===== src/rtl/alu4_seq.sv =====
// alu4_seq: nibble-serial sequencer driving an external combinational alu4 slice.
// A WIDTH-bit command is accepted over a valid/ready handshake, then processed four
// bits per clock (LSB nibble first), with the carry chained between nibbles through
// a flop. The assembled result and final carry are returned over a second handshake.
//
// Ports:
//   clk, rst                     clock, asynchronous active-high reset
//   cmd_valid/cmd_ready          command handshake
//   cmd_a, cmd_b                 WIDTH-bit operands
//   cmd_select, cmd_carry_in     ALU select code and carry into nibble 0
//   alu_a, alu_b, alu_select,
//   alu_carry_in                 drive to the alu4 slice (zero outside RUN)
//   alu_out, alu_carry_out       combinational return from the alu4 slice
//   rsp_valid/rsp_ready          response handshake
//   rsp_result, rsp_carry        assembled result and carry of the last nibble
//   busy                         high while a command is in RUN or DONE
module alu4_seq #(
  parameter int unsigned WIDTH = 16  // multiple of 4, at least 4
) (
  input  logic             clk,
  input  logic             rst,
  input  logic             cmd_valid,
  output logic             cmd_ready,
  input  logic [WIDTH-1:0] cmd_a,
  input  logic [WIDTH-1:0] cmd_b,
  input  logic [2:0]       cmd_select,
  input  logic             cmd_carry_in,
  output logic [3:0]       alu_a,
  output logic [3:0]       alu_b,
  output logic [2:0]       alu_select,
  output logic             alu_carry_in,
  input  logic [3:0]       alu_out,
  input  logic             alu_carry_out,
  output logic             rsp_valid,
  input  logic             rsp_ready,
  output logic [WIDTH-1:0] rsp_result,
  output logic             rsp_carry,
  output logic             busy
);

  localparam int unsigned Nib  = WIDTH / 4;
  localparam int unsigned IdxW = (Nib > 1) ? $clog2(Nib) : 1;
  localparam logic [IdxW-1:0] LastIdx = IdxW'(Nib - 1);

  typedef enum logic [1:0] {StIdle, StRun, StDone} state_e;

  state_e            state_q, state_d;
  logic [WIDTH-1:0]  a_q, a_d;
  logic [WIDTH-1:0]  b_q, b_d;
  logic [2:0]        sel_q, sel_d;
  logic              cin_q, cin_d;
  logic              carry_q, carry_d;
  logic [IdxW-1:0]   idx_q, idx_d;
  logic [WIDTH-1:0]  result_q, result_d;

  // Bit offset of the current nibble (idx * 4).
  logic [IdxW+1:0]   nib_base;
  assign nib_base = {idx_q, 2'b00};

  always_ff @(posedge clk or posedge rst) begin
    if (rst) begin
      state_q  <= StIdle;
      a_q      <= '0;
      b_q      <= '0;
      sel_q    <= '0;
      cin_q    <= 1'b0;
      carry_q  <= 1'b0;
      idx_q    <= '0;
      result_q <= '0;
    end else begin
      state_q  <= state_d;
      a_q      <= a_d;
      b_q      <= b_d;
      sel_q    <= sel_d;
      cin_q    <= cin_d;
      carry_q  <= carry_d;
      idx_q    <= idx_d;
      result_q <= result_d;
    end
  end

  always_comb begin
    state_d      = state_q;
    a_d          = a_q;
    b_d          = b_q;
    sel_d        = sel_q;
    cin_d        = cin_q;
    carry_d      = carry_q;
    idx_d        = idx_q;
    result_d     = result_q;
    alu_a        = 4'h0;
    alu_b        = 4'h0;
    alu_select   = 3'b000;
    alu_carry_in = 1'b0;

    unique case (state_q)
      StIdle: begin
        if (cmd_valid) begin
          a_d      = cmd_a;
          b_d      = cmd_b;
          sel_d    = cmd_select;
          cin_d    = cmd_carry_in;
          idx_d    = '0;
          result_d = '0;
          state_d  = StRun;
        end
      end
      StRun: begin
        alu_a        = a_q[nib_base +: 4];
        alu_b        = b_q[nib_base +: 4];
        alu_select   = sel_q;
        // Nibble 0 takes the command carry; later nibbles take the chained carry.
        alu_carry_in = (idx_q == '0) ? cin_q : carry_q;
        result_d[nib_base +: 4] = alu_out;
        carry_d      = alu_carry_out;
        if (idx_q == LastIdx) begin
          state_d = StDone;
        end else begin
          idx_d = idx_q + 1'b1;
        end
      end
      StDone: begin
        if (rsp_ready) begin
          state_d = StIdle;
        end
      end
      default: state_d = StIdle;
    endcase
  end

  // Handshake outputs decode from state only; no path from cmd_valid or rsp_ready.
  assign cmd_ready  = (state_q == StIdle);
  assign busy       = (state_q != StIdle);
  assign rsp_valid  = (state_q == StDone);
  assign rsp_result = result_q;
  assign rsp_carry  = carry_q;

endmodule


===== config.mk =====
export PLATFORM = asap7
export DESIGN_NAME = alu4_seq
export DESIGN_NICKNAME = d
export VERILOG_FILES = /design/src/rtl/alu4_seq.sv
export SDC_FILE = /design/constraint.sdc
export NUM_CORES = 1
export LEC_CHECK = 0
export BUFFER_PORTS_ARGS = -buffer_cell BUFx2_ASAP7_75t_R
export CORE_MARGIN = 1.2
export CORE_UTILIZATION = 40
export CORNER = TC
export DETAILED_ROUTE_END_ITERATION = 12
export SLEW_MARGIN = 20
export SYNTH_ARGS = -nofsm -noshare
export SYNTH_HDL_FRONTEND = slang
export SYNTH_SLANG_ARGS = --single-unit

===== constraint.sdc =====
# times in ps, capacitances in fF
create_clock -name clk -period 290 [get_ports clk]
set_clock_uncertainty 5 [all_clocks]
set_input_delay 14.5 -clock clk [delete_from_list [all_inputs] [get_ports clk]]
set_output_delay 14.5 -clock clk [all_outputs]
set_load 0.5 [all_outputs]

===== asap7_excerpts/config.mk =====
# Excerpt of asap7/config.mk
# A value set with ?= is a default, which the design's own settings replace.
export DONT_USE_CELLS          = *x1p*_ASAP7* *xp*_ASAP7*
export DONT_USE_CELLS          += SDF* ICG*
export PLACE_DENSITY ?= 0.60
export MIN_ROUTING_LAYER       ?= M2
export MIN_CLK_ROUTING_LAYER   ?= M4
export MAX_ROUTING_LAYER       ?= M7

===== asap7_excerpts/tech.lef =====
# Excerpt of asap7/lef/asap7_tech_1x_201209.lef
LAYER M2
  TYPE ROUTING ;
  DIRECTION HORIZONTAL ;
  WIDTH 0.018 ;
  PITCH 0.045 0.036 ;
END M2
LAYER M3
  TYPE ROUTING ;
  DIRECTION VERTICAL ;
  PITCH 0.036 ;
  WIDTH 0.018 ;
END M3
LAYER M4
  TYPE ROUTING ;
  DIRECTION HORIZONTAL ;
  PITCH 0.048 ;
  WIDTH 0.024 ;
END M4
LAYER M5
  TYPE ROUTING ;
  DIRECTION VERTICAL ;
  PITCH 0.048 ;
  WIDTH 0.024 ;
END M5
LAYER M6
  TYPE ROUTING ;
  DIRECTION HORIZONTAL ;
  PITCH 0.064 ;
  WIDTH 0.032 ;
END M6
LAYER M7
  TYPE ROUTING ;
  DIRECTION VERTICAL ;
  PITCH 0.064 ;
  WIDTH 0.032 ;
  TYPE ROUTING ;
  DIRECTION VERTICAL ;
END M7
# Excerpt of asap7/lef/asap7sc7p5t_28_R_1x_220121a.lef
SITE asap7sc7p5t
  CLASS CORE ;
  SIZE 0.054 BY 0.270 ;
END asap7sc7p5t

===== asap7_excerpts/setRC.tcl =====
# Excerpt of asap7/setRC.tcl
# Resistance in kohm and capacitance in fF, per um of wire. Final timing uses extracted values instead.
set_layer_rc -layer M2 -resistance 4.62311E-02 -capacitance 1.84542E-01
set_layer_rc -layer M3 -resistance 3.63251E-02 -capacitance 1.53955E-01
set_layer_rc -layer M4 -resistance 2.03083E-02 -capacitance 1.89434E-01
set_layer_rc -layer M5 -resistance 1.93005E-02 -capacitance 1.71593E-01
set_layer_rc -layer M6 -resistance 1.18619E-02 -capacitance 1.76146E-01
set_layer_rc -layer M7 -resistance 1.25311E-02 -capacitance 1.47030E-01
set_wire_rc -signal -resistance 3.23151E-02 -capacitance 1.73323E-01
set_wire_rc -clock -resistance 5.13971E-02 -capacitance 1.44549E-01

===== asap7_excerpts/cells.lib =====
/* Excerpt of the cell library that the flow read, with its values unchanged. Cells: for some kinds
   of gate, the type with the most instances after synthesis of run 1. It also covers part of the
   worst setup path after synthesis of run 1. Some of that path's arcs have their delay table, with
   only the index points near the path's slews and loads. Of an arc's conditions, only those that
   set its delay on the path are kept. All files have the units and conditions of the first. Other
   cells, attributes and tables are omitted. */
/* asap7/lib/NLDM/asap7sc7p5t_AO_RVT_TT_nldm_211120.lib.gz */
library (asap7sc7p5t_AO_RVT_TT_nldm_211120) {
  delay_model : table_lookup;
  capacitive_load_unit (1,ff);
  leakage_power_unit : "1pW";
  time_unit : "1ps";
  voltage_unit : "1V";
  input_threshold_pct_fall : 50;
  input_threshold_pct_rise : 50;
  nom_temperature : 25;
  nom_voltage : 0.7;
  output_threshold_pct_fall : 50;
  output_threshold_pct_rise : 50;
  slew_lower_threshold_pct_fall : 10;
  slew_lower_threshold_pct_rise : 10;
  slew_upper_threshold_pct_fall : 90;
  slew_upper_threshold_pct_rise : 90;
  operating_conditions (PVT_0P7V_25C) {
    process : 1;
    temperature : 25;
    voltage : 0.7;
  }
  lu_table_template (delay_template_7x7_x1) {
    variable_1 : input_net_transition;
    variable_2 : total_output_net_capacitance;
  }
  cell (AO22x2_ASAP7_75t_R) {
    area : 0.1458;
    pin (Y) {
      direction : output;
      function : "(A1 * A2) + (B1 * B2)";
      timing () {
        related_pin : "A2";
        timing_sense : positive_unate;
        timing_type : combinational;
        when : "(A1 * !B1 * B2)";
        cell_rise (delay_template_7x7_x1) {
          index_1 ("10, 20, 40");
          index_2 ("1.44, 2.88, 5.76");
          values ( \
            "23.8295, 27.6489, 34.1777", \
            "27.1508, 30.9604, 37.4819", \
            "32.9409, 36.7918, 43.3311" \
          );
        }
      }
    }
    pin (A1) {
      direction : input;
      capacitance : 0.510194;
    }
    pin (A2) {
      direction : input;
      capacitance : 0.558678;
    }
    pin (B1) {
      direction : input;
      capacitance : 0.546109;
    }
    pin (B2) {
      direction : input;
      capacitance : 0.584891;
    }
  }
}
/* asap7/lib/NLDM/asap7sc7p5t_INVBUF_RVT_TT_nldm_220122.lib.gz */
library (asap7sc7p5t_INVBUF_RVT_TT_nldm_211120) {
  lu_table_template (delay_template_7x7_x1) {
    variable_1 : input_net_transition;
    variable_2 : total_output_net_capacitance;
  }
  cell (BUFx6f_ASAP7_75t_R) {
    area : 0.1458;
    pin (Y) {
      direction : output;
      function : "A";
      timing () {
        related_pin : "A";
        timing_sense : positive_unate;
        timing_type : combinational;
        cell_fall (delay_template_7x7_x1) {
          index_1 ("40, 80");
          index_2 ("5.76, 11.52");
          values ( \
            "29.6023, 33.501", \
            "38.1133, 42.1747" \
          );
        }
      }
    }
    pin (A) {
      direction : input;
      capacitance : 1.20287;
    }
  }
  cell (INVx1_ASAP7_75t_R) {
    area : 0.04374;
    leakage_power () {
      value : 51.1588;
    }
    pin (Y) {
      direction : output;
      function : "!A";
    }
    pin (A) {
      direction : input;
      capacitance : 0.619928;
    }
  }
  cell (INVx4_ASAP7_75t_R) {
    area : 0.08748;
    pin (Y) {
      direction : output;
      function : "!A";
      timing () {
        related_pin : "A";
        timing_sense : negative_unate;
        timing_type : combinational;
        cell_rise (delay_template_7x7_x1) {
          index_1 ("5, 10, 20");
          index_2 ("2.88, 5.76");
          values ( \
            "6.55403, 9.49216", \
            "8.37148, 11.3026", \
            "11.1416, 14.9496" \
          );
        }
      }
    }
    pin (A) {
      direction : input;
      capacitance : 2.33645;
    }
  }
}
/* asap7/lib/NLDM/asap7sc7p5t_OA_RVT_TT_nldm_211120.lib.gz */
library (asap7sc7p5t_OA_RVT_TT_nldm_211120) {
  cell (OA21x2_ASAP7_75t_R) {
    area : 0.10206;
    leakage_power () {
      value : 177.822;
    }
    pin (Y) {
      direction : output;
      function : "(A1 * B) + (A2 * B)";
    }
    pin (A1) {
      direction : input;
      capacitance : 0.554684;
    }
    pin (A2) {
      direction : input;
      capacitance : 0.584891;
    }
    pin (B) {
      direction : input;
      capacitance : 0.572654;
    }
  }
}
/* asap7/lib/NLDM/asap7sc7p5t_SEQ_RVT_TT_nldm_220123.lib */
library (asap7sc7p5t_SEQ_RVT_TT_nldm_220123) {
  lu_table_template (delay_template_7x7) {
    variable_1 : input_net_transition;
    variable_2 : total_output_net_capacitance;
  }
  cell (DFFASRHQNx1_ASAP7_75t_R) {
    area : 0.37908;
    leakage_power () {
      value : 288.555;
    }
    pin (QN) {
      direction : output;
      function : "IQN";
      timing () {
        related_pin : "CLK";
        timing_sense : non_unate;
        timing_type : rising_edge;
        cell_fall (delay_template_7x7) {
          index_1 ("5, 10");
          index_2 ("2.88, 5.76, 11.52");
          values ( \
            "67.2161, 80.6453, 102.26", \
            "68.9454, 82.3745, 103.994" \
          );
        }
      }
    }
    pin (CLK) {
      direction : input;
      capacitance : 0.462899;
    }
    pin (D) {
      direction : input;
      capacitance : 0.561679;
    }
    pin (RESETN) {
      direction : input;
      capacitance : 0.73979;
    }
    pin (SETN) {
      direction : input;
      capacitance : 1.07945;
    }
    ff (IQN,IQNN) {
      clear : "!SETN";
      clocked_on : "CLK";
      next_state : "!D";
      preset : "!RESETN";
    }
  }
}
/* asap7/lib/NLDM/asap7sc7p5t_SIMPLE_RVT_TT_nldm_211120.lib.gz */
library (asap7sc7p5t_SIMPLE_RVT_TT_nldm_211120) {
  lu_table_template (delay_template_7x7_x1) {
    variable_1 : input_net_transition;
    variable_2 : total_output_net_capacitance;
  }
  cell (AND4x2_ASAP7_75t_R) {
    area : 0.11664;
    pin (Y) {
      direction : output;
      function : "(A * B * C * D)";
      timing () {
        related_pin : "C";
        timing_sense : positive_unate;
        timing_type : combinational;
        cell_rise (delay_template_7x7_x1) {
          index_1 ("5, 10, 20");
          index_2 ("1.44, 2.88, 5.76");
          values ( \
            "35.3745, 40.118, 47.7964", \
            "36.4583, 41.1861, 48.8631", \
            "38.2882, 43.0265, 50.7215" \
          );
        }
      }
    }
    pin (A) {
      direction : input;
      capacitance : 0.594102;
    }
    pin (B) {
      direction : input;
      capacitance : 0.551155;
    }
    pin (C) {
      direction : input;
      capacitance : 0.548683;
    }
    pin (D) {
      direction : input;
      capacitance : 0.565816;
    }
  }
  cell (NAND2x1_ASAP7_75t_R) {
    area : 0.08748;
    leakage_power () {
      value : 91.2355;
    }
    pin (Y) {
      direction : output;
      function : "(!A) + (!B)";
    }
    pin (A) {
      direction : input;
      capacitance : 0.990183;
    }
    pin (B) {
      direction : input;
      capacitance : 0.990331;
    }
  }
  cell (OR2x2_ASAP7_75t_R) {
    area : 0.08748;
    leakage_power () {
      value : 150.186;
    }
    pin (Y) {
      direction : output;
      function : "(A) + (B)";
    }
    pin (A) {
      direction : input;
      capacitance : 0.506717;
    }
    pin (B) {
      direction : input;
      capacitance : 0.520764;
    }
  }
}

---- The excerpt's cells in the synthesized netlist of run 1 ----
cells by type
  cell type         count  area of all instances (um^2)
  DFFASRHQNx1       57     21.608
  OA21x2            45     4.593
  NAND2x1           39     3.412
  INVx1             38     1.662
  OR2x2             18     1.575
  BUFx6f            6      0.875
  AO22x2            4      0.583
  AND4x2            1      0.117
  INVx4             1      0.087
  other types (21)  83     9.331
  all cells         292    43.842

---- Worst setup path after synthesis of run 1, arc by arc ----
Ideal clock, no wire load.
launch
  path type ............................... register to register
  launch clock arrival .................... 0.0 ps
arc by arc
  cell type    arc        edges         slew at the input (ps)  fanout  load capacitance (fF)  arc delay (ps)  output arrival (ps)
  DFFASRHQNx1  CLK to QN  rise to fall  0.0                     2       3.69                   69.2            69.2
  BUFx6f       A to Y     fall to fall  43.3                    10      8.88                   32.4            101.7
  INVx4        A to Y     fall to rise  15.8                    3       2.19                   9.2             110.8
  BUFx6f       A to Y     rise to rise  9.6                     10      5.36                   18.3            129.2
  AND4x2       C to Y     rise to rise  12.2                    4       2.21                   39.4            168.6
  AO22x2       A2 to Y    rise to rise  20.4                    1       0.56                   24.9            193.5
end of the path
  arrival ................................. 193.5 ps
  data required time ...................... 266.2 ps
  slack ................................... 72.7 ps

==> metrics.txt, run 1 <==
# TYPE chip_impl_metric gauge
chip_impl_metric{name="m4_length",unit="um"} 94
chip_impl_metric{name="drtAntennaViolNets",unit=""} 0
chip_impl_info{name="cp-start-kind",value="register"} 1
chip_impl_metric{name="crit_buf_inv",unit=""} 3
chip_impl_metric{name="postSynthCellCount",unit=""} 292
chip_impl_metric{name="wire_per_inst",unit="um"} 1.56
chip_impl_metric{name="max_freq",unit="GHz"} 3.58
chip_impl_metric{name="detailroute.wirelength.m3",unit="um"} 480
chip_impl_metric{name="wirelength",unit="um"} 975
chip_impl_metric{name="initial_core_util",unit=""} 0.410
chip_impl_metric{name="async_reset_ff_frac",unit=""} 1.00
chip_impl_metric{name="reg2reg_slack",unit="ps"} 24
chip_impl_info{name="end_of_the_worst_hold_path",value="cin_q"} 1
chip_impl_info{name="maxUsedRoutingLayer",value="M5"} 1
chip_impl_info{name="critical_path_class",value="reg -> out"} 1
chip_impl_metric{name="drtIter0Drc",unit=""} 149
chip_impl_metric{name="ctsLongestPathBuffers",unit=""} 2
chip_impl_metric{name="critical_path.max_fanout",unit=""} 9
chip_impl_metric{name="final_cell_count_no_fill",unit=""} 625
chip_impl_metric{name="hold_depth",unit=""} 5
chip_impl_metric{name="chipHeight",unit="um"} 12.9
chip_impl_metric{name="route.detailed.drc",unit=""} 0
chip_impl_metric{name="timing.final.hold_violations",unit=""} 0
chip_impl_metric{name="netlist-cell-type-count",unit=""} 30
chip_impl_info{name="cts.root.buffer_cell",value="BUFx2_ASAP7_75t_R"} 1
chip_impl_metric{name="setup_viol",unit=""} 0
chip_impl_metric{name="grt_pass1_wl",unit="um"} 1560
chip_impl_metric{name="total_grt_overflow",unit=""} 0
chip_impl_metric{name="timing.critical_path.arrival",unit="ps"} 260
chip_impl_metric{name="cts.sink_count",unit=""} 57
chip_impl_metric{name="worst_ep_required_time",unit="ps"} 271
chip_impl_info{name="path_common_cell",value="BUFx6f_ASAP7_75t_R"} 1
chip_impl_metric{name="syn-cell-area",unit="um^2"} 43.8
chip_impl_info{name="yosysMostFrequentCell",value="DFFASRHQNx1_ASAP7_75t_R"} 1
chip_impl_metric{name="route.layer.m2.wl",unit="um"} 363
chip_impl_info{name="r2r_start",value="state_q[0]"} 1
chip_impl_metric{name="antennaDiodeCount",unit=""} 0
chip_impl_metric{name="first_global_vias",unit=""} 3443
chip_impl_metric{name="report.power.total",unit="mW"} 1.37
chip_impl_metric{name="power_switching_share",unit=""} 0.349
chip_impl_metric{name="layout.nets",unit=""} 589
chip_impl_metric{name="synth_sequential_area_ratio",unit=""} 0.493
chip_impl_metric{name="synth_area_per_cell",unit="um^2"} 0.150
chip_impl_metric{name="numCtsBuffers",unit=""} 9
chip_impl_metric{name="setup-tns-final",unit="ps"} 0
chip_impl_metric{name="placeableCoreArea",unit="um^2"} 107
chip_impl_metric{name="total_leakage_power",unit="nW"} 45.7
chip_impl_info{name="setup.worst_path.end_class",value="primary output"} 1
chip_impl_metric{name="relSlewSlack",unit=""} 0.695
chip_impl_metric{name="clk_pin_slew",unit="ps"} 33
chip_impl_metric{name="grt_max_degree",unit=""} 36
chip_impl_info{name="sequence_of_cells_on_the_critical_path",value="BUFx6f -> BUFx6f -> NAND2x1 -> OA211x2 -> OA21x2 -> BUFx2"} 1
chip_impl_metric{name="clockPowerShare",unit=""} 0.128
chip_impl_info{name="hp-class",value="in -> reg"} 1
chip_impl_metric{name="syn2layout_area_growth",unit="%"} 43.9
chip_impl_metric{name="insertion_delay",unit="ps"} 61
chip_impl_metric{name="combinational_fraction_of_design_power",unit=""} 0.558
chip_impl_metric{name="drt_first_pass_iters",unit=""} 3
chip_impl_metric{name="die_area",unit="um^2"} 166
chip_impl_metric{name="routed_vias",unit=""} 3597
chip_impl_info{name="crit_family",value="flip-flops"} 1
chip_impl_info{name="synthDominantAreaCellType",value="DFFASRHQNx1_ASAP7_75t_R"} 1
chip_impl_metric{name="post-route-min-period",unit="ps"} 280
chip_impl_metric{name="count_of_max_cap_constraint_violations",unit=""} 0
chip_impl_metric{name="largest_stage_delay_on_the_critical_path",unit="ps"} 63
chip_impl_info{name="flip_flop_cell_with_the_highest_count_after_synthesis",value="DFFASRHQNx1_ASAP7_75t_R"} 1
chip_impl_metric{name="fill_cells",unit=""} 593
chip_impl_metric{name="die_w",unit="um"} 12.9
chip_impl_metric{name="synth.top_cell.area_share",unit=""} 0.493
chip_impl_metric{name="finalCritPeriodShare",unit=""} 0.964
chip_impl_metric{name="ctsHtreeMaxLevel",unit=""} 3
chip_impl_metric{name="synth_seq_cells",unit=""} 57
chip_impl_metric{name="final_max_slew_viol_count",unit=""} 0
chip_impl_info{name="synth_top_cells_by_count",value="DFFASRHQNx1_ASAP7_75t_R, OA21x2_ASAP7_75t_R, NAND2x1_ASAP7_75t_R"} 1
chip_impl_metric{name="number_of_top_level_pins",unit=""} 77
chip_impl_metric{name="placed_cells_incl_taps",unit=""} 488
chip_impl_metric{name="placement.io_buffers",unit=""} 76
chip_impl_metric{name="tightestPinTransition",unit="ps"} 97.6
chip_impl_metric{name="place.detailed.hpwl",unit="um"} 639
chip_impl_metric{name="routed_via_density",unit=""} 5.76
chip_impl_metric{name="placementRows",unit=""} 38
chip_impl_metric{name="power_density_normalized_to_cell_area",unit="nW/um^2"} 21700
chip_impl_metric{name="internal_power",unit="uW"} 893
chip_impl_metric{name="drive_gt1_frac",unit=""} 0.610
chip_impl_info{name="synth_top_cells_by_area",value="DFFASRHQNx1_ASAP7_75t_R, OA21x2_ASAP7_75t_R, NAND2x1_ASAP7_75t_R"} 1
chip_impl_metric{name="gr_usage_total",unit=""} 0.0728
chip_impl_metric{name="vdd_drop_max",unit="mV"} 7.89
chip_impl_info{name="critical_path.slowest_cell",value="DFFASRHQNx1_ASAP7_75t_R"} 1
chip_impl_info{name="tritoncts",value="done"} 1
chip_impl_info{name="worstHoldStart",value="cmd_carry_in"} 1
chip_impl_metric{name="reg2regPathDepth",unit=""} 5
chip_impl_metric{name="gpl.final_weighted_congestion",unit=""} 0.520
chip_impl_info{name="rsz0062_at_grt",value="yes"} 1
chip_impl_metric{name="p_sw",unit="uW"} 478
chip_impl_info{name="rr_endpoint",value="a_q[7]"} 1
chip_impl_metric{name="sequential_cell_fraction_of_total_power",unit=""} 0.314
chip_impl_metric{name="yosys_warnings",unit=""} 1
chip_impl_info{name="status",value="finished, final reports clean"} 1
-- placed cells by master (no fill, tap or decap), types with 2 or more instances in the layout --
master,netlist,final
BUFx2_ASAP7_75t_R,6,200
DFFASRHQNx1_ASAP7_75t_R,57,57
TIEHIx1_ASAP7_75t_R,1,57
OA21x2_ASAP7_75t_R,45,45
NAND2x1_ASAP7_75t_R,39,39
INVx1_ASAP7_75t_R,38,37
OR2x2_ASAP7_75t_R,18,18
OA211x2_ASAP7_75t_R,17,17
BUFx3_ASAP7_75t_R,5,11
AND2x2_ASAP7_75t_R,10,9
AND5x1_ASAP7_75t_R,8,8
AO21x2_ASAP7_75t_R,5,5
AO21x1_ASAP7_75t_R,5,5
BUFx6f_ASAP7_75t_R,6,5
AO22x2_ASAP7_75t_R,4,4
NOR2x1_ASAP7_75t_R,4,4
AO32x2_ASAP7_75t_R,4,4
INVx4_ASAP7_75t_R,1,3
OA31x2_ASAP7_75t_R,3,3
AND3x1_ASAP7_75t_R,2,2
INVx2_ASAP7_75t_R,1,2
OR4x1_ASAP7_75t_R,2,2
BUFx10_ASAP7_75t_R,0,2
INVx3_ASAP7_75t_R,1,2
BUFx8_ASAP7_75t_R,0,2
-- power groups by stage --
| stage | clock, mW | combinational, mW | sequential, mW |
|---|---|---|---|
| after floorplan | 0 | 0.586 | 0.432 |
| after global placement | 0 | 0.652 | 0.450 |
| after detailed placement | 0 | 0.657 | 0.450 |
| after CTS | 0.178 | 0.744 | 0.435 |
| after global routing | 0.185 | 0.810 | 0.435 |
| final | 0.176 | 0.766 | 0.430 |
-- worst max path at each step --
stage          cells after the start  startpoint  slack (ps)             to
5_1_grt                            5    idx_q[1]         0.1   alu_carry_in
4_1_cts                            5    idx_q[0]           3       alu_b[0]
6_report                           6    idx_q[0]          10       alu_b[0]
2_1_floorplan                      5  state_q[0]          73  rsp_result[0]
3_3_place_gp                       5    idx_q[0]          39       alu_b[2]
3_5_place_dp                       5    idx_q[0]          37       alu_b[0]
-- cells by family after synthesis --
kind of cell | Yosys count | synth area share
AOI/OAI and AO/OA | 85 | 0.217
buffers and inverters | 63 | 0.106
DFF | 57 | 0.493
other | 1 | 0.000998
and+or+nand+nor | 86 | 0.183
-- metrics by stage --
stage / util / worst slack [ps] / hold WS, ps / area, um^2
floorplan: - / 72.7 / 17.9 / 46.3
global placement: 0.490 / 39.0 / 35.7 / 52.4
detailed placement: 0.490 / 37.2 / 36.2 / 52.4
CTS: 0.578 / 3.49 / -19.1 / 61.8
global route: 0.590 / 0.121 / 6.97 / 63.1
finish: 0.590 / 10.4 / 13.3 / 63.1
-- tightest hold or removal path: cells and delay by family --
family | cells | cell delay, ps
buffers and inverters | 3 | 49
AND/OR/NAND/NOR | 1 | 21
AO/OA/AOI/OAI | 1 | 16
-- state kept, by name (all words and copies together), names as in the netlist --
name / count
b_q: 16
idx_q: 2
state_q: 2
rsp_carry: 1
sel_q: 3
a_q: 16
cin_q: 1
rsp_result: 16
-- routing by layer --
layer,vias up,GRT usage
M1,1414,-
M2,1941,0.157
M3,194,0.146
M4,48,0.0255
M5,0,0.0278
M6,0,0
M7,-,0
-- final cells by class --
class	count	area, um^2	area share
Clock buffer	13	1.41	0.0224
Clock inverter	3	0.233	0.00370
Inverter	41	1.91	0.0303
Tie cell	57	2.49	0.0395
Timing Repair Buffer	207	15.6	0.248
Sequential cell	57	21.6	0.343
Multi-Input combinational cell	171	17.6	0.279
Tap cell	76	2.22	0.0351
-- timing repair --
item | CTS | global route
endpoints found under the hold margin | 76 | 15
cloned | 0 | 2
hold buffers | 102 | 11
gates resized for setup | 1 | 1
setup buffers | 3 | 3
endpoints found under the setup margin | 9 | 12
Power figures use the tool's default switching activity.
==> run 2, diff against run 1 <==
Settings changed: ABC_AREA from default to 1.
==> run 2 against run 1 <==
  * Sequential power increased by 11%
  * Maximum frequency shrank 1.9%
  * Clock-buffer cell count is 2 higher
  * Core utilization rose by 4.0 points
  * Total power up 3.8%
  * Worst setup slack got worse by 5.4 ps
  * Critical path depth unchanged
==> metrics.txt, run 2 <==
# TYPE chip_impl_metric gauge
chip_impl_info{name="status",value="finished, final reports clean"} 1
chip_impl_metric{name="first_global_vias",unit=""} 3413
chip_impl_metric{name="finalCritPeriodShare",unit=""} 0.983
chip_impl_metric{name="total_grt_overflow",unit=""} 0
chip_impl_metric{name="vdd_drop_max",unit="mV"} 7.75
chip_impl_metric{name="synth.top_cell.area_share",unit=""} 0.505
chip_impl_metric{name="setup-tns-final",unit="ps"} 0
chip_impl_metric{name="critical_path.max_fanout",unit=""} 3
chip_impl_metric{name="die_area",unit="um^2"} 162
chip_impl_info{name="maxUsedRoutingLayer",value="M5"} 1
chip_impl_metric{name="power_density_normalized_to_cell_area",unit="nW/um^2"} 22000
chip_impl_metric{name="worst_ep_required_time",unit="ps"} 271
chip_impl_metric{name="layout.nets",unit=""} 612
chip_impl_info{name="tritoncts",value="done"} 1
chip_impl_metric{name="grt_max_degree",unit=""} 61
chip_impl_info{name="synthDominantAreaCellType",value="DFFASRHQNx1_ASAP7_75t_R"} 1
chip_impl_metric{name="synth_seq_cells",unit=""} 57
chip_impl_metric{name="number_of_top_level_pins",unit=""} 77
chip_impl_metric{name="drtAntennaViolNets",unit=""} 0
chip_impl_metric{name="ctsLongestPathBuffers",unit=""} 2
chip_impl_metric{name="syn-cell-area",unit="um^2"} 42.8
chip_impl_metric{name="async_reset_ff_frac",unit=""} 1.00
chip_impl_info{name="rsz0062_at_grt",value="yes"} 1
chip_impl_metric{name="crit_buf_inv",unit=""} 3
chip_impl_metric{name="chipHeight",unit="um"} 12.7
chip_impl_metric{name="count_of_max_cap_constraint_violations",unit=""} 0
chip_impl_metric{name="initial_core_util",unit=""} 0.417
chip_impl_metric{name="wire_per_inst",unit="um"} 1.48
chip_impl_info{name="flip_flop_cell_with_the_highest_count_after_synthesis",value="DFFASRHQNx1_ASAP7_75t_R"} 1
chip_impl_metric{name="postSynthCellCount",unit=""} 290
chip_impl_info{name="cts.root.buffer_cell",value="BUFx2_ASAP7_75t_R"} 1
chip_impl_metric{name="route.detailed.drc",unit=""} 0
chip_impl_metric{name="m4_length",unit="um"} 71
chip_impl_metric{name="drive_gt1_frac",unit=""} 0.497
chip_impl_info{name="final_common_cell",value="BUFx2_ASAP7_75t_R"} 1
chip_impl_info{name="hp-class",value="in -> reg"} 1
chip_impl_metric{name="numCtsBuffers",unit=""} 9
chip_impl_metric{name="syn2layout_area_growth",unit="%"} 50.9
chip_impl_info{name="sequence_of_cells_on_the_critical_path",value="BUFx3 -> BUFx4f -> AOI21x1 -> OAI21x1 -> AOI21x1 -> BUFx2"} 1
chip_impl_metric{name="route.layer.m2.wl",unit="um"} 369
chip_impl_metric{name="post-route-min-period",unit="ps"} 285
chip_impl_metric{name="tightestPinTransition",unit="ps"} 105
chip_impl_metric{name="yosys_warnings",unit=""} 1
chip_impl_metric{name="insertion_delay",unit="ps"} 60
chip_impl_metric{name="largest_stage_delay_on_the_critical_path",unit="ps"} 83
chip_impl_metric{name="synth_area_per_cell",unit="um^2"} 0.148
chip_impl_metric{name="routed_via_density",unit=""} 5.49
chip_impl_metric{name="final_max_slew_viol_count",unit=""} 0
chip_impl_metric{name="total_leakage_power",unit="nW"} 45.4
chip_impl_metric{name="die_w",unit="um"} 12.7
chip_impl_metric{name="timing.final.hold_violations",unit=""} 0
chip_impl_metric{name="relSlewSlack",unit=""} 0.673
chip_impl_metric{name="finalHoldWorstSlack",unit="ps"} 4.35
chip_impl_info{name="critical_path_class",value="reg -> out"} 1
chip_impl_metric{name="timing.critical_path.arrival",unit="ps"} 266
chip_impl_info{name="crit_family",value="flip-flops"} 1
chip_impl_metric{name="place.detailed.hpwl",unit="um"} 645
chip_impl_info{name="path_common_cell",value="AOI21x1_ASAP7_75t_R"} 1
chip_impl_metric{name="wirelength",unit="um"} 955
chip_impl_metric{name="detailroute.wirelength.m3",unit="um"} 459
chip_impl_metric{name="placeableCoreArea",unit="um^2"} 102
chip_impl_metric{name="placement.io_buffers",unit=""} 76
chip_impl_metric{name="synth_sequential_area_ratio",unit=""} 0.505
chip_impl_info{name="synth_top_cells_by_count",value="DFFASRHQNx1_ASAP7_75t_R, INVx1_ASAP7_75t_R, NAND2x1_ASAP7_75t_R"} 1
chip_impl_metric{name="gr_usage_total",unit=""} 0.0726
chip_impl_info{name="critical_path.slowest_cell",value="DFFASRHQNx1_ASAP7_75t_R"} 1
chip_impl_info{name="layout.cells.most_common_list",value="BUFx2_ASAP7_75t_R, DFFASRHQNx1_ASAP7_75t_R, TIEHIx1_ASAP7_75t_R"} 1
chip_impl_info{name="cp-start-kind",value="register"} 1
chip_impl_metric{name="netlist-cell-type-count",unit=""} 20
chip_impl_metric{name="placementRows",unit=""} 37
chip_impl_metric{name="gpl.final_weighted_congestion",unit=""} 0.522
chip_impl_metric{name="routed_vias",unit=""} 3542
chip_impl_metric{name="fill_cells",unit=""} 580
chip_impl_metric{name="ctsHtreeMaxLevel",unit=""} 3
chip_impl_metric{name="drtIter0Drc",unit=""} 88
chip_impl_metric{name="antennaDiodeCount",unit=""} 0
chip_impl_metric{name="drt_first_pass_iters",unit=""} 4
chip_impl_info{name="yosysMostFrequentCell",value="DFFASRHQNx1_ASAP7_75t_R"} 1
chip_impl_metric{name="clk_pin_slew",unit="ps"} 28
chip_impl_info{name="setup.worst_path.end_class",value="primary output"} 1
chip_impl_metric{name="cts.sink_count",unit=""} 57
chip_impl_metric{name="max_freq",unit="GHz"} 3.51
chip_impl_metric{name="setup_viol",unit=""} 0
chip_impl_info{name="synth_top_cells_by_area",value="DFFASRHQNx1_ASAP7_75t_R, OA21x2_ASAP7_75t_R, NAND2x1_ASAP7_75t_R"} 1
chip_impl_metric{name="report.power.total",unit="mW"} 1.42
chip_impl_metric{name="grt_pass1_wl",unit="um"} 1530
## run 2: cell types whose count changed after synthesis, sizes merged, moves of 9 or more
cell / change
AND2: -9
OAI21: +29
INV: +14
OA21: -9
OR2: -18
OR3: +11
AOI21: +17
OA211: -17
## run 2: area by class of cell
type | instances | area (um^2) | area share
inverter | 55 | 2.51 | 0.0388
tie | 57 | 2.49 | 0.0386
multi-input combinational | 164 | 17.5 | 0.270
tap | 74 | 2.16 | 0.0334
sequential | 57 | 21.6 | 0.335
timing repair buffer | 223 | 17.1 | 0.266
clock buffer | 15 | 1.20 | 0.0185
## run 2: cells by family after synthesis
group | count (synthesis) | share of synthesized area
compound gates | 94 | 0.248
other cells | 1 | 0.00102
simple gates | 69 | 0.155
buf+inv | 69 | 0.0906
flops | 57 | 0.505
## run 2: final timing paths
kind	start	endpoint	slack, ps	cells past startpoint
setup / recovery	idx_q[1]	alu_a[0]	5	6
hold / removal	rsp_ready	state_q[1]	4	5
setup reg to reg	state_q[0]	a_q[7]	12	5
hold reg to reg	rsp_result[14]	rsp_result[14]	50	1
max in group asynchronous	rst	b_q[1]	230	5
min in group asynchronous	rst	cin_q	7	5
## run 2: routing by layer
| layer | vias to the layer above | global-route usage |
|---|---|---|
| M1 | 1420 | - |
| M2 | 1904 | 0.159 |
| M3 | 166 | 0.139 |
| M4 | 52 | 0.0243 |
| M5 | 0 | 0.0363 |
| M6 | 0 | 0 |
| M7 | - | 0 |
## run 2: metrics by stage
stage,cells,cell area (um^2),utilization,worst slack [ps]
floorplan,346,45.2,-,61.5
finish,645,64.6,0.630,4.95
detailed placement,490,52.7,0.514,34.9
CTS,614,62.1,0.606,1.29
global placement,490,52.7,0.514,35.3
global route,645,64.6,0.630,-8.23
## run 2: power breakdown
group          internal (mW)  switching, mW  leakage, nW  total, mW
combinational          0.398          0.410         34.0      0.808
sequential             0.388         0.0894         10.2      0.477
clock                 0.0590         0.0788         1.19      0.138
total                  0.845          0.578         45.4       1.42
## run 2: worst reg2reg max path, stage delays in order, from the launching register on
cell and delay [ps]:
DFFASRHQNx1_ASAP7_75t_R 82, AND2x4_ASAP7_75t_R 34, NAND2x2_ASAP7_75t_R 30, BUFx24_ASAP7_75t_R 42, OA21x2_ASAP7_75t_R 53, BUFx2_ASAP7_75t_R 17
## run 2: what timing repair did
| action | CTS | global route |
|---|---|---|
| gates resized for setup | 5 | 9 |
| pin swaps | 1 | 4 |
| setup endpoints to repair | 12 | 18 |
| hold buffers | 102 | 27 |
| setup buffers | 6 | 4 |
| endpoints found under the hold margin | 114 | 27 |
| cloned | 1 | 0 |
==> run 3, diff against run 2 <==
Settings changed: CTS_BUF_LIST from default to BUFx16f_ASAP7_75t_R.
==> run 3 against run 2 <==
  * Die area unchanged
  * Design area down 7.5%
  * Global-route usage fell by 0.32 points
  * Critical path type is now reg -> reg
  * Critical endpoint is now a_q[13]
==> metrics.txt, run 3 (synthesis results as in run 2) <==
# TYPE chip_impl_metric gauge
chip_impl_info{name="status",value="finished, final reports clean"} 1
chip_impl_metric{name="critical_path.max_fanout",unit=""} 60
chip_impl_info{name="setup.worst_path.end_class",value="register"} 1
chip_impl_metric{name="drtAntennaViolNets",unit=""} 0
chip_impl_metric{name="drt_first_pass_iters",unit=""} 4
chip_impl_metric{name="placeableCoreArea",unit="um^2"} 102
chip_impl_metric{name="drive_gt1_frac",unit=""} 0.391
chip_impl_info{name="tritoncts",value="done"} 1
chip_impl_metric{name="grt_max_degree",unit=""} 61
chip_impl_metric{name="routed_via_density",unit=""} 5.63
chip_impl_metric{name="final-seq-area",unit="um^2"} 21.6
chip_impl_metric{name="final_util",unit=""} 0.583
chip_impl_metric{name="combinational_fraction_of_design_power",unit=""} 0.472
chip_impl_info{name="cts.root.buffer_cell",value="BUFx16f_ASAP7_75t_R"} 1
chip_impl_info{name="crit_family",value="flip-flops"} 1
chip_impl_metric{name="worst_ep_required_time",unit="ps"} 312
chip_impl_metric{name="clockPowerShare",unit=""} 0.210
chip_impl_metric{name="grt_pass1_wl",unit="um"} 1440
chip_impl_metric{name="post-route-min-period",unit="ps"} 281
chip_impl_metric{name="power_switching_share",unit=""} 0.381
chip_impl_metric{name="power_density_normalized_to_cell_area",unit="nW/um^2"} 25500
chip_impl_info{name="critPathLaunch",value="state_q[1]"} 1
chip_impl_metric{name="drtIter0Drc",unit=""} 88
chip_impl_metric{name="relSlewSlack",unit=""} 0.698
chip_impl_metric{name="timing.final.hold_violations",unit=""} 0
chip_impl_metric{name="gr_usage_total",unit=""} 0.0693
chip_impl_metric{name="placement.io_buffers",unit=""} 76
chip_impl_metric{name="route.detailed.drc",unit=""} 0
chip_impl_metric{name="total_leakage_power",unit="nW"} 41.9
chip_impl_info{name="r2r_start",value="state_q[1]"} 1
chip_impl_metric{name="sequential_cell_fraction_of_total_power",unit=""} 0.318
chip_impl_metric{name="multi_input_comb_area",unit="um^2"} 17.5
chip_impl_metric{name="report.power.total",unit="mW"} 1.53
chip_impl_metric{name="insertion_delay",unit="ps"} 47
chip_impl_info{name="layout.cells.most_common_list",value="BUFx2_ASAP7_75t_R, INVx1_ASAP7_75t_R, DFFASRHQNx1_ASAP7_75t_R, TIEHIx1_ASAP7_75t_R, NAND2x1_ASAP7_75t_R"} 1
chip_impl_metric{name="crit_buf_inv",unit=""} 1
chip_impl_metric{name="vdd_drop_max",unit="mV"} 8.03
chip_impl_metric{name="internal_power",unit="uW"} 944
chip_impl_metric{name="placement.setup.worst_slack",unit="ps"} 34.9
chip_impl_metric{name="total_grt_overflow",unit=""} 0
chip_impl_metric{name="gpl.final_weighted_congestion",unit=""} 0.522
chip_impl_metric{name="die_area",unit="um^2"} 162
chip_impl_metric{name="ctsLongestPathBuffers",unit=""} 2
chip_impl_metric{name="tightestPinTransition",unit="ps"} 96.8
chip_impl_metric{name="fill_cells",unit=""} 579
chip_impl_metric{name="max_freq",unit="GHz"} 3.56
chip_impl_info{name="cp-start-kind",value="register"} 1
chip_impl_metric{name="syn2layout_area_growth",unit="%"} 39.6
chip_impl_metric{name="wirelength",unit="um"} 864
chip_impl_metric{name="final_cell_count_no_fill",unit=""} 555
chip_impl_metric{name="setup-tns-final",unit="ps"} 0
chip_impl_metric{name="timing.critical_path.arrival",unit="ps"} 303
chip_impl_info{name="final_common_cell",value="BUFx2_ASAP7_75t_R"} 1
chip_impl_metric{name="largest_stage_delay_on_the_critical_path",unit="ps"} 84
chip_impl_metric{name="setup_ws",unit="ps"} 8.75
chip_impl_metric{name="clk_pin_slew",unit="ps"} 10
chip_impl_metric{name="place.detailed.hpwl",unit="um"} 645
chip_impl_info{name="critical_path_class",value="reg -> reg"} 1
chip_impl_metric{name="number_of_top_level_pins",unit=""} 77
chip_impl_metric{name="chipHeight",unit="um"} 12.7
chip_impl_metric{name="die_w",unit="um"} 12.7
chip_impl_metric{name="placed_cells_incl_taps",unit=""} 490
chip_impl_metric{name="placementRows",unit=""} 37
chip_impl_metric{name="finalCritPeriodShare",unit=""} 0.970
chip_impl_metric{name="count_of_max_cap_constraint_violations",unit=""} 0
chip_impl_info{name="critical_path.slowest_cell",value="DFFASRHQNx1_ASAP7_75t_R"} 1
chip_impl_metric{name="p_sw",unit="uW"} 581
chip_impl_metric{name="final_max_slew_viol_count",unit=""} 0
chip_impl_metric{name="initial_core_util",unit=""} 0.417
chip_impl_metric{name="numCtsBuffers",unit=""} 9
chip_impl_info{name="hp-class",value="in -> reg"} 1
chip_impl_metric{name="wire_per_inst",unit="um"} 1.56
chip_impl_metric{name="routed_vias",unit=""} 3123
chip_impl_info{name="sequence_of_cells_on_the_critical_path",value="AND2x4 -> NAND2x2 -> BUFx24 -> OA21x2"} 1
chip_impl_info{name="worstHoldStart",value="cmd_a[3]"} 1
chip_impl_metric{name="cts.sink_count",unit=""} 57
chip_impl_metric{name="antennaDiodeCount",unit=""} 0
chip_impl_metric{name="ctsHtreeMaxLevel",unit=""} 3
chip_impl_info{name="rsz0062_at_grt",value="no"} 1
chip_impl_metric{name="layout.nets",unit=""} 522
chip_impl_metric{name="setup_viol",unit=""} 0
chip_impl_metric{name="first_global_vias",unit=""} 3070
run 3: power groups by stage:
stage	logic, mW	clock network (mW)	registers (mW)
2_1_floorplan	0.559	0	0.474
3_3_place_gp	0.685	0	0.488
5_1_grt	0.765	0.332	0.494
4_1_cts	0.718	0.323	0.490
3_5_place_dp	0.690	0	0.488
6_report	0.719	0.320	0.486
run 3: worst reg2reg max path, stage delays in order (launching register included):
cell and delay (ps):
DFFASRHQNx1_ASAP7_75t_R 84, AND2x4_ASAP7_75t_R 39, NAND2x2_ASAP7_75t_R 29, BUFx24_ASAP7_75t_R 41, OA21x2_ASAP7_75t_R 65
run 3: repair_timing:
item / in CTS / in global routing
gates resized for setup: 3 / 1
hold buffers: 43 / 1
hold endpoints to repair: 83 / 1
setup buffers: 3 / 2
endpoints found under the setup margin: 11 / 8
gates cloned: 1 / 0
pin swaps: 1 / 0
run 3: final cells by class:
| class | instances | share of cell area |
|---|---|---|
| clock buffers | 9 | 0.0483 |
| well taps | 74 | 0.0361 |
| tie cells | 57 | 0.0417 |
| repair buffers | 133 | 0.173 |
| multi-input cells | 164 | 0.292 |
| clock inverters | 6 | 0.00464 |
| inverters | 55 | 0.0415 |
| flip-flops and latches | 57 | 0.362 |
run 3: through the flow:
stage / instance area (um^2) / hold WS, ps
6_report: 59.7 / 3.31
5_1_grt: 59.7 / 2.48
4_1_cts: 59.5 / 1.47
3_5_place_dp: 52.7 / 34.6
3_3_place_gp: 52.7 / 34.4
2_1_floorplan: 45.2 / 17.4
run 3: metal layers:
metal | global-route usage | wire, um | up-vias
M7 | 0 | 0 | -
M6 | 0 | 0 | 0
M5 | 0.0353 | 51 | 0
M4 | 0.0297 | 75 | 47
M3 | 0.124 | 393 | 151
M2 | 0.156 | 344 | 1685
M1 | - | - | 1240
run 3: final timing paths:
check / to / slack, ps / depth (start not counted)
worst max-delay path: a_q[13] / 9 / 4
worst min-delay path: a_q[3] / 3 / 3
worst max register to register: a_q[13] / 9 / 4
worst min register to register: rsp_result[14] / 51 / 1
max in group asynchronous: b_q[4] / 236 / 4
min in group asynchronous: cin_q / 11 / 4
